[config.mk]
export PLATFORM = ihp-sg13g2
export DESIGN_NAME = fp_booth_mul_seq_flat
export DESIGN_NICKNAME = d
export VERILOG_FILES = /design/src/rtl/fp_booth_mul_seq_if.sv /design/src/rtl/fp_booth_mul_seq.sv /design/src/flat_wrapper.sv
export SDC_FILE = /design/constraint.sdc
export NUM_CORES = 1
export LEC_CHECK = 0
export BUFFER_PORTS_ARGS = -buffer_cell sg13g2_buf_2
export CAP_MARGIN = 20
export CORE_ASPECT_RATIO = 0.7
export CORE_MARGIN = 20
export CORE_UTILIZATION = 45
export CTS_BUF_LIST = sg13g2_buf_8
export DETAILED_ROUTE_END_ITERATION = 8
export SLEW_MARGIN = 15
export SYNTH_ARGS = -nofsm -noshare
export SYNTH_HDL_FRONTEND = slang
export SYNTH_SLANG_ARGS = --single-unit
[constraint.sdc]
create_clock -name clk -period 5 [get_ports clk]
set_input_delay 0.5 -clock clk [delete_from_list [all_inputs] [get_ports clk]]
set_output_delay 0.5 -clock clk [all_outputs]
set_load 0.05 [all_outputs]
[src/rtl/fp_booth_mul_seq_if.sv]
// rtl/fp_booth_mul_seq_if.sv - operand/result handshake bundle for fp_booth_mul_seq
interface fp_booth_mul_seq_if #(
    parameter int W = 16
) ();
    logic         in_valid;
    logic         in_ready;
    logic [W-1:0] in_a;
    logic [W-1:0] in_b;
    logic         out_valid;
    logic         out_ready;
    logic [W-1:0] out_product;
    logic [1:0]   out_exc;

    modport slave (
        input  in_valid, in_a, in_b, out_ready,
        output in_ready, out_valid, out_product, out_exc
    );

    modport master (
        output in_valid, in_a, in_b, out_ready,
        input  in_ready, out_valid, out_product, out_exc
    );
endinterface

[src/rtl/fp_booth_mul_seq.sv]
// rtl/fp_booth_mul_seq.sv - sequential FP multiplier, radix-4 Booth mantissa engine, one step per clock
module fp_booth_mul_seq #(
    parameter int EXP_W = 5,
    parameter int MAN_W = 10
) (
    input  logic              clk,
    input  logic              rst_n,
    fp_booth_mul_seq_if.slave bus
);
    localparam int W    = EXP_W + MAN_W + 1;
    localparam int ITER = (MAN_W + 3) / 2;
    localparam int QW   = 2 * ITER;
    localparam int AW   = MAN_W + 4;
    localparam int EW   = EXP_W + 2;
    localparam int CW   = (ITER > 1) ? $clog2(ITER) : 1;

    localparam logic signed [EW-1:0] BIAS    = EW'((1 << (EXP_W - 1)) - 1);
    localparam logic signed [EW-1:0] EXP_MAX = EW'((1 << EXP_W) - 1);
    localparam logic signed [EW-1:0] EXP_MIN = EW'(1);

    typedef enum logic [2:0] {
        S_IDLE,
        S_MUL,
        S_SPECIAL,
        S_NORM,
        S_DONE
    } state_t;

    state_t                r_state;
    logic                  r_in_ready;
    logic                  r_out_valid;
    logic [W-1:0]          r_out_product;
    logic [1:0]            r_out_exc;
    logic [W-1:0]          r_res_product;
    logic [1:0]            r_res_exc;
    logic                  r_sign;
    logic signed [EW-1:0]  r_exp_sum;
    logic signed [AW-1:0]  r_mcand;
    logic signed [AW-1:0]  r_acc;
    logic [QW-1:0]         r_q;
    logic                  r_qm1;
    logic [CW-1:0]         r_cnt;

    logic [EXP_W-1:0]      w_a_exp, w_b_exp;
    logic [MAN_W-1:0]      w_a_man, w_b_man;
    logic                  w_invalid, w_zero;
    logic signed [EW-1:0]  w_exp_sum;
    logic [2:0]            w_sel;
    logic signed [AW-1:0]  w_addend, w_sum;
    logic [MAN_W+1:0]      w_prod_hi;
    logic                  w_shift;
    logic [MAN_W-1:0]      w_man;
    logic signed [EW-1:0]  w_exp_fin;
    logic                  w_ovf, w_unf;

    assign w_a_exp = bus.in_a[W-2:MAN_W];
    assign w_b_exp = bus.in_b[W-2:MAN_W];
    assign w_a_man = bus.in_a[MAN_W-1:0];
    assign w_b_man = bus.in_b[MAN_W-1:0];

    // Inf/NaN and denormals share the invalid code and take priority over zero.
    assign w_invalid = (&w_a_exp) | (&w_b_exp)
                     | ((w_a_exp == '0) && (w_a_man != '0))
                     | ((w_b_exp == '0) && (w_b_man != '0));
    assign w_zero    = (bus.in_a[W-2:0] == '0) | (bus.in_b[W-2:0] == '0);
    assign w_exp_sum = $signed({2'b00, w_a_exp}) + $signed({2'b00, w_b_exp}) - BIAS;

    assign w_sel = {r_q[1:0], r_qm1};

    always_comb begin
        w_addend = '0;
        case (w_sel)
            3'b001, 3'b010: w_addend = r_mcand;
            3'b011:         w_addend = r_mcand <<< 1;
            3'b100:         w_addend = -(r_mcand <<< 1);
            3'b101, 3'b110: w_addend = -r_mcand;
            default:        w_addend = '0;
        endcase
    end

    assign w_sum = r_acc + w_addend;

    // Significand product occupies the low 2*MAN_W+2 bits of {acc, q}; keep its top MAN_W+2.
    assign w_prod_hi = (MAN_W + 2)'({r_acc, r_q} >> MAN_W);
    assign w_shift   = w_prod_hi[MAN_W+1];
    assign w_man     = w_shift ? w_prod_hi[MAN_W:1] : w_prod_hi[MAN_W-1:0];
    assign w_exp_fin = r_exp_sum + $signed({{(EW-1){1'b0}}, w_shift});
    assign w_ovf     = (w_exp_fin >= EXP_MAX);
    assign w_unf     = (w_exp_fin < EXP_MIN);

    always_ff @(posedge clk or negedge rst_n) begin
        if (!rst_n) begin
            r_state       <= S_IDLE;
            r_in_ready    <= 1'b0;
            r_out_valid   <= 1'b0;
            r_out_product <= '0;
            r_out_exc     <= 2'b00;
            r_res_product <= '0;
            r_res_exc     <= 2'b00;
            r_sign        <= 1'b0;
            r_exp_sum     <= '0;
            r_mcand       <= '0;
            r_acc         <= '0;
            r_q           <= '0;
            r_qm1         <= 1'b0;
            r_cnt         <= '0;
        end else begin
            case (r_state)
                S_IDLE: begin
                    r_in_ready <= 1'b1;
                    if (bus.in_valid && r_in_ready) begin
                        r_in_ready <= 1'b0;
                        r_sign     <= bus.in_a[W-1] ^ bus.in_b[W-1];
                        r_exp_sum  <= w_exp_sum;
                        r_mcand    <= AW'({3'b001, w_a_man});
                        r_acc      <= '0;
                        r_q        <= QW'({2'b01, w_b_man});
                        r_qm1      <= 1'b0;
                        r_cnt      <= '0;
                        if (w_invalid || w_zero) begin
                            r_res_product <= '0;
                            r_res_exc     <= w_invalid ? 2'b11 : 2'b00;
                            r_state       <= S_SPECIAL;
                        end else begin
                            r_state <= S_MUL;
                        end
                    end
                end
                S_MUL: begin
                    r_acc <= {{2{w_sum[AW-1]}}, w_sum[AW-1:2]};
                    r_q   <= {w_sum[1:0], r_q[QW-1:2]};
                    r_qm1 <= r_q[1];
                    r_cnt <= r_cnt + CW'(1);
                    if (r_cnt == CW'(ITER - 1)) begin
                        r_state <= S_NORM;
                    end
                end
                S_NORM: begin
                    if (w_ovf) begin
                        r_res_product <= '0;
                        r_res_exc     <= 2'b01;
                    end else if (w_unf) begin
                        r_res_product <= '0;
                        r_res_exc     <= 2'b10;
                    end else begin
                        r_res_product <= {r_sign, w_exp_fin[EXP_W-1:0], w_man};
                        r_res_exc     <= 2'b00;
                    end
                    r_state <= S_DONE;
                end
                S_SPECIAL: begin
                    r_state <= S_DONE;
                end
                S_DONE: begin
                    // First DONE cycle publishes the result; later cycles wait for the consumer.
                    if (!r_out_valid) begin
                        r_out_valid   <= 1'b1;
                        r_out_product <= r_res_product;
                        r_out_exc     <= r_res_exc;
                    end else if (bus.out_ready) begin
                        r_out_valid <= 1'b0;
                        r_in_ready  <= 1'b1;
                        r_state     <= S_IDLE;
                    end
                end
                default: begin
                    r_state <= S_IDLE;
                end
            endcase
        end
    end

    assign bus.in_ready    = r_in_ready;
    assign bus.out_valid   = r_out_valid;
    assign bus.out_product = r_out_product;
    assign bus.out_exc     = r_out_exc;
endmodule
[src/flat_wrapper.sv]
// flat-port wrapper written by rule: the top's interface ports become plain ports
module fp_booth_mul_seq_flat 
#(
    parameter int EXP_W = 5,
    parameter int MAN_W = 10
)
  (clk, rst_n, bus_in_valid, bus_in_a, bus_in_b, bus_out_ready, bus_in_ready, bus_out_valid, bus_out_product, bus_out_exc);
  fp_booth_mul_seq_if bus_i ();
  input  logic clk;
  input  logic rst_n;
  input wire logic [$bits(bus_i.in_valid)-1:0] bus_in_valid;
  input wire logic [$bits(bus_i.in_a)-1:0] bus_in_a;
  input wire logic [$bits(bus_i.in_b)-1:0] bus_in_b;
  input wire logic [$bits(bus_i.out_ready)-1:0] bus_out_ready;
  output wire logic [$bits(bus_i.in_ready)-1:0] bus_in_ready;
  output wire logic [$bits(bus_i.out_valid)-1:0] bus_out_valid;
  output wire logic [$bits(bus_i.out_product)-1:0] bus_out_product;
  output wire logic [$bits(bus_i.out_exc)-1:0] bus_out_exc;
  assign bus_i.in_valid = bus_in_valid;
  assign bus_i.in_a = bus_in_a;
  assign bus_i.in_b = bus_in_b;
  assign bus_i.out_ready = bus_out_ready;
  assign bus_in_ready = bus_i.in_ready;
  assign bus_out_valid = bus_i.out_valid;
  assign bus_out_product = bus_i.out_product;
  assign bus_out_exc = bus_i.out_exc;
  fp_booth_mul_seq #(.EXP_W(EXP_W), .MAN_W(MAN_W)) u_core (.clk(clk), .rst_n(rst_n), .bus(bus_i));
endmodule
==> results of run 1 <==
-- cell usage after synthesis (4+ instances only) --
cell / number / area, um2
nand2b_1: 15 / 136
or2_1: 10 / 90.7
nand3b_1: 5 / 63.5
nor2_1: 50 / 363
o21ai_1: 58 / 526
a21o_1: 7 / 88.9
nand2_1: 48 / 348
a22oi_1: 34 / 369
nor4_1: 12 / 131
mux2_1: 35 / 635
nand3_1: 29 / 263
nor2b_1: 13 / 118
a21oi_1: 40 / 363
or4_1: 4 / 58.1
a221oi_1: 21 / 305
xnor2_1: 38 / 552
nor3_1: 15 / 136
buf_1: 53 / 385
buf_2: 8 / 72.6
and2_1: 13 / 118
inv_1: 48 / 261
xor2_1: 4 / 58.1
nand4_1: 10 / 109
dfrbpq_1: 88 / 4310
-- cell type report --
cell class | instances | area, um2 | area share [%]
flip-flops and latches | 88 | 4310 | 39.3
multi-input cells | 473 | 5000 | 45.6
clock buffers | 17 | 401 | 3.66
repair buffers | 116 | 942 | 8.59
inverters | 48 | 261 | 2.38
clock inverters | 8 | 43.5 | 0.397
-- through the flow --
stage	worst slack, ps	cell area [um2]	total power (uW)
detailed placement	2410	10500	3220
floorplan	3010	10100	2890
CTS	2390	11000	3670
global placement	2530	10500	3160
global route	2190	11000	3890
finish	2380	11000	3650
-- registers in the layout, indices dropped and copies added (netlist names) --
register                count
u_core.r_qm1                1
u_core.r_cnt                3
u_core.bus.out_product     16
u_core.r_q                 12
u_core.bus.in_ready         1
u_core.r_acc               12
u_core.bus.out_exc          2
u_core.r_exp_sum            7
u_core.r_res_product       16
u_core.r_state              3
u_core.r_mcand             11
u_core.r_sign               1
u_core.r_res_exc            2
u_core.bus.out_valid        1
-- logic make-up (layout without fill, tap and decap cells) --
group / Yosys count / after routing / synth area share, %
simple gates: 234 / 234 / 20.5
compound gates: 162 / 162 / 16.6
buf+inv: 113 / 189 / 7.86
flops: 88 / 88 / 42.7
xor+xnor: 42 / 42 / 6.03
mux: 35 / 35 / 6.28
-- power by group --
group / switching, uW / total [uW] / internal, uW
registers: 170 / 1580 / 1410
logic: 951 / 1640 / 684
clock network: 185 / 438 / 252
total: 1310 / 3650 / 2340
-- critical path, cell delays in order (launching register included) --
cell and delay [ps]:
dfrbpq_1 240, buf_1 190, buf_1 190, buf_1 170
nand3b_1 100, nand4_1 160, a22oi_1 180, and2_1 150
o21ai_1 80, a21o_1 160, a221oi_1 330, o21ai_1 160
nand3_1 150, mux2_1 190, nand4_1 40
-- layer usage --
layer / routed length (um) / up-vias / part of all wire (%)
Metal1: - / 2544 / -
Metal2: 9470 / 2246 / 50
Metal3: 9090 / 104 / 48
Metal4: 425 / 2 / 2.2
Metal5: 6 / - / 0.032
-- final timing paths --
path	slack, ps	to	cells past startpoint
setup / recovery	2380	u_core.r_acc[10]	14
hold / removal	290	u_core.r_res_exc[1]	2
setup reg to reg	2380	u_core.r_acc[10]	14
hold reg to reg	290	u_core.r_res_exc[1]	2
max in group asynchronous	3340	u_core.r_res_product[7]	6
min in group asynchronous	490	u_core.bus.out_valid	1
==> impl_metrics.env, run 1 <==
export IMPL_outcome="complete, but fails checks"
export IMPL_violations="fanout limit"
export IMPL_cts_htree_levels=4
export IMPL_critPathCaptureType="flip-flop"
export IMPL_cts_setup_buffers=0
export IMPL_cp_max_fo=8
export IMPL_avgSynthCellArea_um2=15.0
export IMPL_layout_commonest_cell="dfrbpq_1"
export IMPL_fin_util_pct=50.7
export IMPL_most_common_layout_cells="88 x dfrbpq_1, 61 x buf_1, 58 x o21ai_1, 56 x inv_1, 55 x buf_2"
export IMPL_metal2_usage_pct=17.1
export IMPL_hpwl_um=15100
export IMPL_crit_required_ps=5110
export IMPL_coreArea_um2=21600
export IMPL_setup_violations=0
export IMPL_peakVddDrop_mv=4.21
export IMPL_final_net_count=780
export IMPL_ys_flop_type="dfrbpq_1"
export IMPL_root_buffer="buf_8"
export IMPL_fin_crit_sh_pct=52.4
export IMPL_clock_sinks=88
export IMPL_die_y_um=165
export IMPL_critical_path_class="flip-flop to flip-flop"
export IMPL_r2r_start="u_core.r_q[0]"
export IMPL_grt_use_metal3_pct=12.1
export IMPL_cts_clk_slew_worst_paths_ps=30
export IMPL_powerDensity_nw_per_um2=333
export IMPL_syn2layout_area_growth_pct=8.44
export IMPL_holdBufCountCts=0
export IMPL_synthesis_instances=674
export IMPL_final_cells=750
export IMPL_vias_per_cell=6.53
export IMPL_dr_total_vias=4896
export IMPL_max_clock_freq_ghz=0.382
export IMPL_drc=0
export IMPL_port_buffers=55
export IMPL_synth_distinct_cells=31
export IMPL_tap_cells=0
export IMPL_final_setup_skew_ps=6.60
export IMPL_startpoint_type="flip-flop"
export IMPL_die_x_um=219
export IMPL_synth_area_um2=10100
export IMPL_slew_headroom_pct=75.9
export IMPL_grt_max_degree=17
export IMPL_placedCellCount=725
export IMPL_ys_seq_area_share_pct=42.7
export IMPL_place_gp_congestion=0.515
export IMPL_ant_nets=0
export IMPL_hold_violations=0
export IMPL_overflow=0
export IMPL_rsz0062_at_grt="no"
export IMPL_drv_slew=0
export IMPL_diodes=0
export IMPL_cts_resized_gates=0
export IMPL_min_from="u_core.r_res_exc[1]"
export IMPL_busiest_layer="Metal2"
export IMPL_drt_pass1_iterations=4
export IMPL_fillers=1250
export IMPL_worst_pin_slew_ps=604
export IMPL_wl_per_cell_um=25.3
export IMPL_drt_iter0_markers=369
export IMPL_grt_pass1_wl_um=30700
export IMPL_p_leak_uw=0.719
export IMPL_cts_tree="built"
export IMPL_startpoint="u_core.r_q[0]"
export IMPL_finalCriticalPeriod_ps=2620
export IMPL_synth_seq_cells=88
export IMPL_grt_use_total_pct=7.14
export IMPL_antenna_found_initial=0
export IMPL_layout_drive_gt1_share_pct=10.0
export IMPL_clockBufferDepth=2
export IMPL_dieArea_um2=36200
export IMPL_drv_cap=0
export IMPL_finalSetupTns_ps=0
export IMPL_holdWs_ps=292
export IMPL_metal4_usage_pct=0
export IMPL_yosysWarnings=1
export IMPL_numCtsBuffers=17
export IMPL_drv_fanout=1
export IMPL_critPathArrivalTime_ps=2730
export IMPL_io_pins=56
export IMPL_clkLatencyLatePin_ps=230
export IMPL_hold_path_class="flip-flop to flip-flop"
export IMPL_drt_total_wl_um=19000
export IMPL_first_global_vias=4889
export IMPL_placementRows=32
export IMPL_initial_core_util_pct=46.8
export IMPL_syn_num_nets=710
No activity file was read; power rests on OpenSTA's default activity.
==> inputs of run 2 (changes only) <==
==> constraint.sdc (replaced) <==
create_clock -name clk -period 2.75 [get_ports clk]
set_input_delay 0.275 -clock clk [delete_from_list [all_inputs] [get_ports clk]]
set_output_delay 0.275 -clock clk [all_outputs]
set_load 0.05 [all_outputs]
==> impl_metrics.env, run 2 (synthesis results as in run 1) <==
export IMPL_outcome="complete, but fails checks"
export IMPL_violations="fanout limit"
export IMPL_crit_cells=13
export IMPL_rsz0062_at_grt="no"
export IMPL_vias_per_cell=6.52
export IMPL_layout_drive_gt1_share_pct=10.2
export IMPL_clkLatencyLatePin_ps=230
export IMPL_p_leak_uw=0.717
export IMPL_worst_pin_slew_ps=343
export IMPL_p_switching_uw=2380
export IMPL_fillers=1246
export IMPL_finalSetupTns_ps=0
export IMPL_tap_cells=0
export IMPL_worst_r2r_setup_slack_ps=250
export IMPL_powerDensity_nw_per_um2=604
export IMPL_ant_nets=0
export IMPL_cts_setup_buffers=0
export IMPL_startpoint_type="flip-flop"
export IMPL_slowest_delay_ps=330
export IMPL_timing_rr_end="u_core.r_acc[10]"
export IMPL_fin_util_pct=51.1
export IMPL_intPower_uw=4280
export IMPL_startpoint="u_core.r_mcand[1]"
export IMPL_cp_num_buf_inv=2
export IMPL_slowest_stage="a221oi_1"
export IMPL_crit_family="simple AND/OR/NAND/NOR gates"
export IMPL_first_global_vias=5122
export IMPL_syn2layout_area_growth_pct=9.10
export IMPL_coreArea_um2=21600
export IMPL_cp_endpoint="u_core.r_acc[10]"
export IMPL_place_gp_congestion=0.515
export IMPL_critPathArrivalTime_ps=2610
export IMPL_placementRows=32
export IMPL_setup_violations=0
export IMPL_die_x_um=219
export IMPL_drt_iter0_markers=336
export IMPL_layout_commonest_cell="dfrbpq_1"
export IMPL_dieArea_um2=36200
export IMPL_power_uw=6660
export IMPL_root_buffer="buf_8"
export IMPL_final_net_count=788
export IMPL_path_cells="buf_1 -> or4_1 -> buf_1 -> or4_1 -> nand2_1 -> a22oi_1 -> a22oi_1 -> nand3_1 -> a221oi_1 -> o21ai_1 -> nand3_1 -> mux2_1 -> nand4_1"
export IMPL_slew_headroom_pct=86.3
export IMPL_diodes=0
export IMPL_die_y_um=165
export IMPL_finalCriticalPeriod_ps=2500
export IMPL_swShare_pct=35.8
export IMPL_dr_total_vias=4941
export IMPL_cts_clk_slew_worst_paths_ps=30
export IMPL_cts_htree_levels=4
export IMPL_initial_core_util_pct=46.8
export IMPL_final_setup_skew_ps=3.77
export IMPL_critical_path_class="flip-flop to flip-flop"
export IMPL_fin_crit_sh_pct=91.0
export IMPL_most_common_layout_cells="88 x dfrbpq_1, 67 x buf_1, 58 x o21ai_1, 56 x inv_1, 56 x buf_2"
export IMPL_r2r_start="u_core.r_mcand[1]"
export IMPL_drv_cap=0
export IMPL_overflow=0
export IMPL_clockBufferDepth=2
export IMPL_wl_per_cell_um=25.3
export IMPL_numCtsBuffers=17
export IMPL_cts_tree="built"
export IMPL_hold_path_class="primary input to flip-flop"
export IMPL_io_pins=56
export IMPL_antenna_found_initial=0
export IMPL_peakVddDrop_mv=6.94
export IMPL_cp_max_fo=8
export IMPL_drt_pass1_iterations=4
export IMPL_p_clk_share_pct=11.9
export IMPL_pwr_share_comb_pct=45.1
export IMPL_max_clock_freq_ghz=0.399
export IMPL_hpwl_um=15400
export IMPL_holdBufCountCts=0
export IMPL_ff2ff_path_depth=13
export IMPL_clock_sinks=88
export IMPL_drc=0
export IMPL_grt_pass1_wl_um=31700
export IMPL_grt_max_degree=17
export IMPL_grt_use_total_pct=7.36
export IMPL_critPathCaptureType="flip-flop"
export IMPL_hold_violations=0
export IMPL_holdWs_ps=213
export IMPL_drv_slew=0
export IMPL_drv_fanout=1
export IMPL_drt_total_wl_um=19200
export IMPL_port_buffers=55
export IMPL_p_seq_share_pct=43.1
export IMPL_cts_resized_gates=0
export IMPL_crit_required_ps=2860
## run 2: cell types whose count changed in the layout (fill, tap and decap cells not counted)
cell   change
buf_2      +1
buf_4      +1
buf_1      +6
## run 2: worst reg2reg max path, stage by stage (launching register included)
cell and delay, ps:
dfrbpq_1 180, buf_1 140, or4_1 300, buf_1 150
or4_1 300, nand2_1 90, a22oi_1 100, a22oi_1 150
nand3_1 110, a221oi_1 330, o21ai_1 160, nand3_1 150
mux2_1 190, nand4_1 40
## run 2: how the worst min path moves through the flow
stage                              from             endpoint  slack (ps)  depth (start not counted)
floorplan           u_core.r_res_exc[0]  u_core.r_res_exc[0]         260                          2
global placement    u_core.r_res_exc[1]  u_core.r_res_exc[1]         280                          2
detailed placement  u_core.r_res_exc[0]  u_core.r_res_exc[0]         280                          2
CTS                         bus_in_a[6]    u_core.r_mcand[6]         200                          3
global route                bus_in_a[6]    u_core.r_mcand[6]         200                          3
finish                      bus_in_a[6]    u_core.r_mcand[6]         210                          3
## run 2: cell type report
cell class                      instances  area (um2)  share of cell area, %
Clock inverter                          8        43.5                  0.395
Inverter                               48         261                   2.37
Timing Repair Buffer                  124        1010                   9.15
Multi-Input combinational cell        473        5000                   45.4
Sequential cell                        88        4310                   39.1
Clock buffer                           17         401                   3.64
## run 2: per-stage QoR
stage | worst slack, ps | std cells | area (um2)
2_1_floorplan | 756 | 674 | 10100
6_report | 246 | 758 | 11000
3_3_place_gp | 404 | 732 | 10600
5_1_grt | 19.3 | 758 | 11000
4_1_cts | 259 | 757 | 11000
3_5_place_dp | 270 | 732 | 10600
## run 2: power groups by stage
| stage | Sequential (uW) | Clock (uW) | Combinational (uW) |
|---|---|---|---|
| floorplan | 2880 | 0 | 2370 |
| global placement | 2870 | 0 | 2900 |
| detailed placement | 2890 | 0 | 2980 |
| CTS | 2870 | 810 | 3000 |
| global route | 2930 | 857 | 3350 |
| finish | 2870 | 791 | 3000 |
## run 2: routing by layer
| metal | GRT usage (%) | wire length [um] |
|---|---|---|
| Metal4 | 0.152 | 498 |
| Metal3 | 12.7 | 9340 |
| Metal5 | 0 | 0 |
| Metal2 | 17.1 | 9320 |
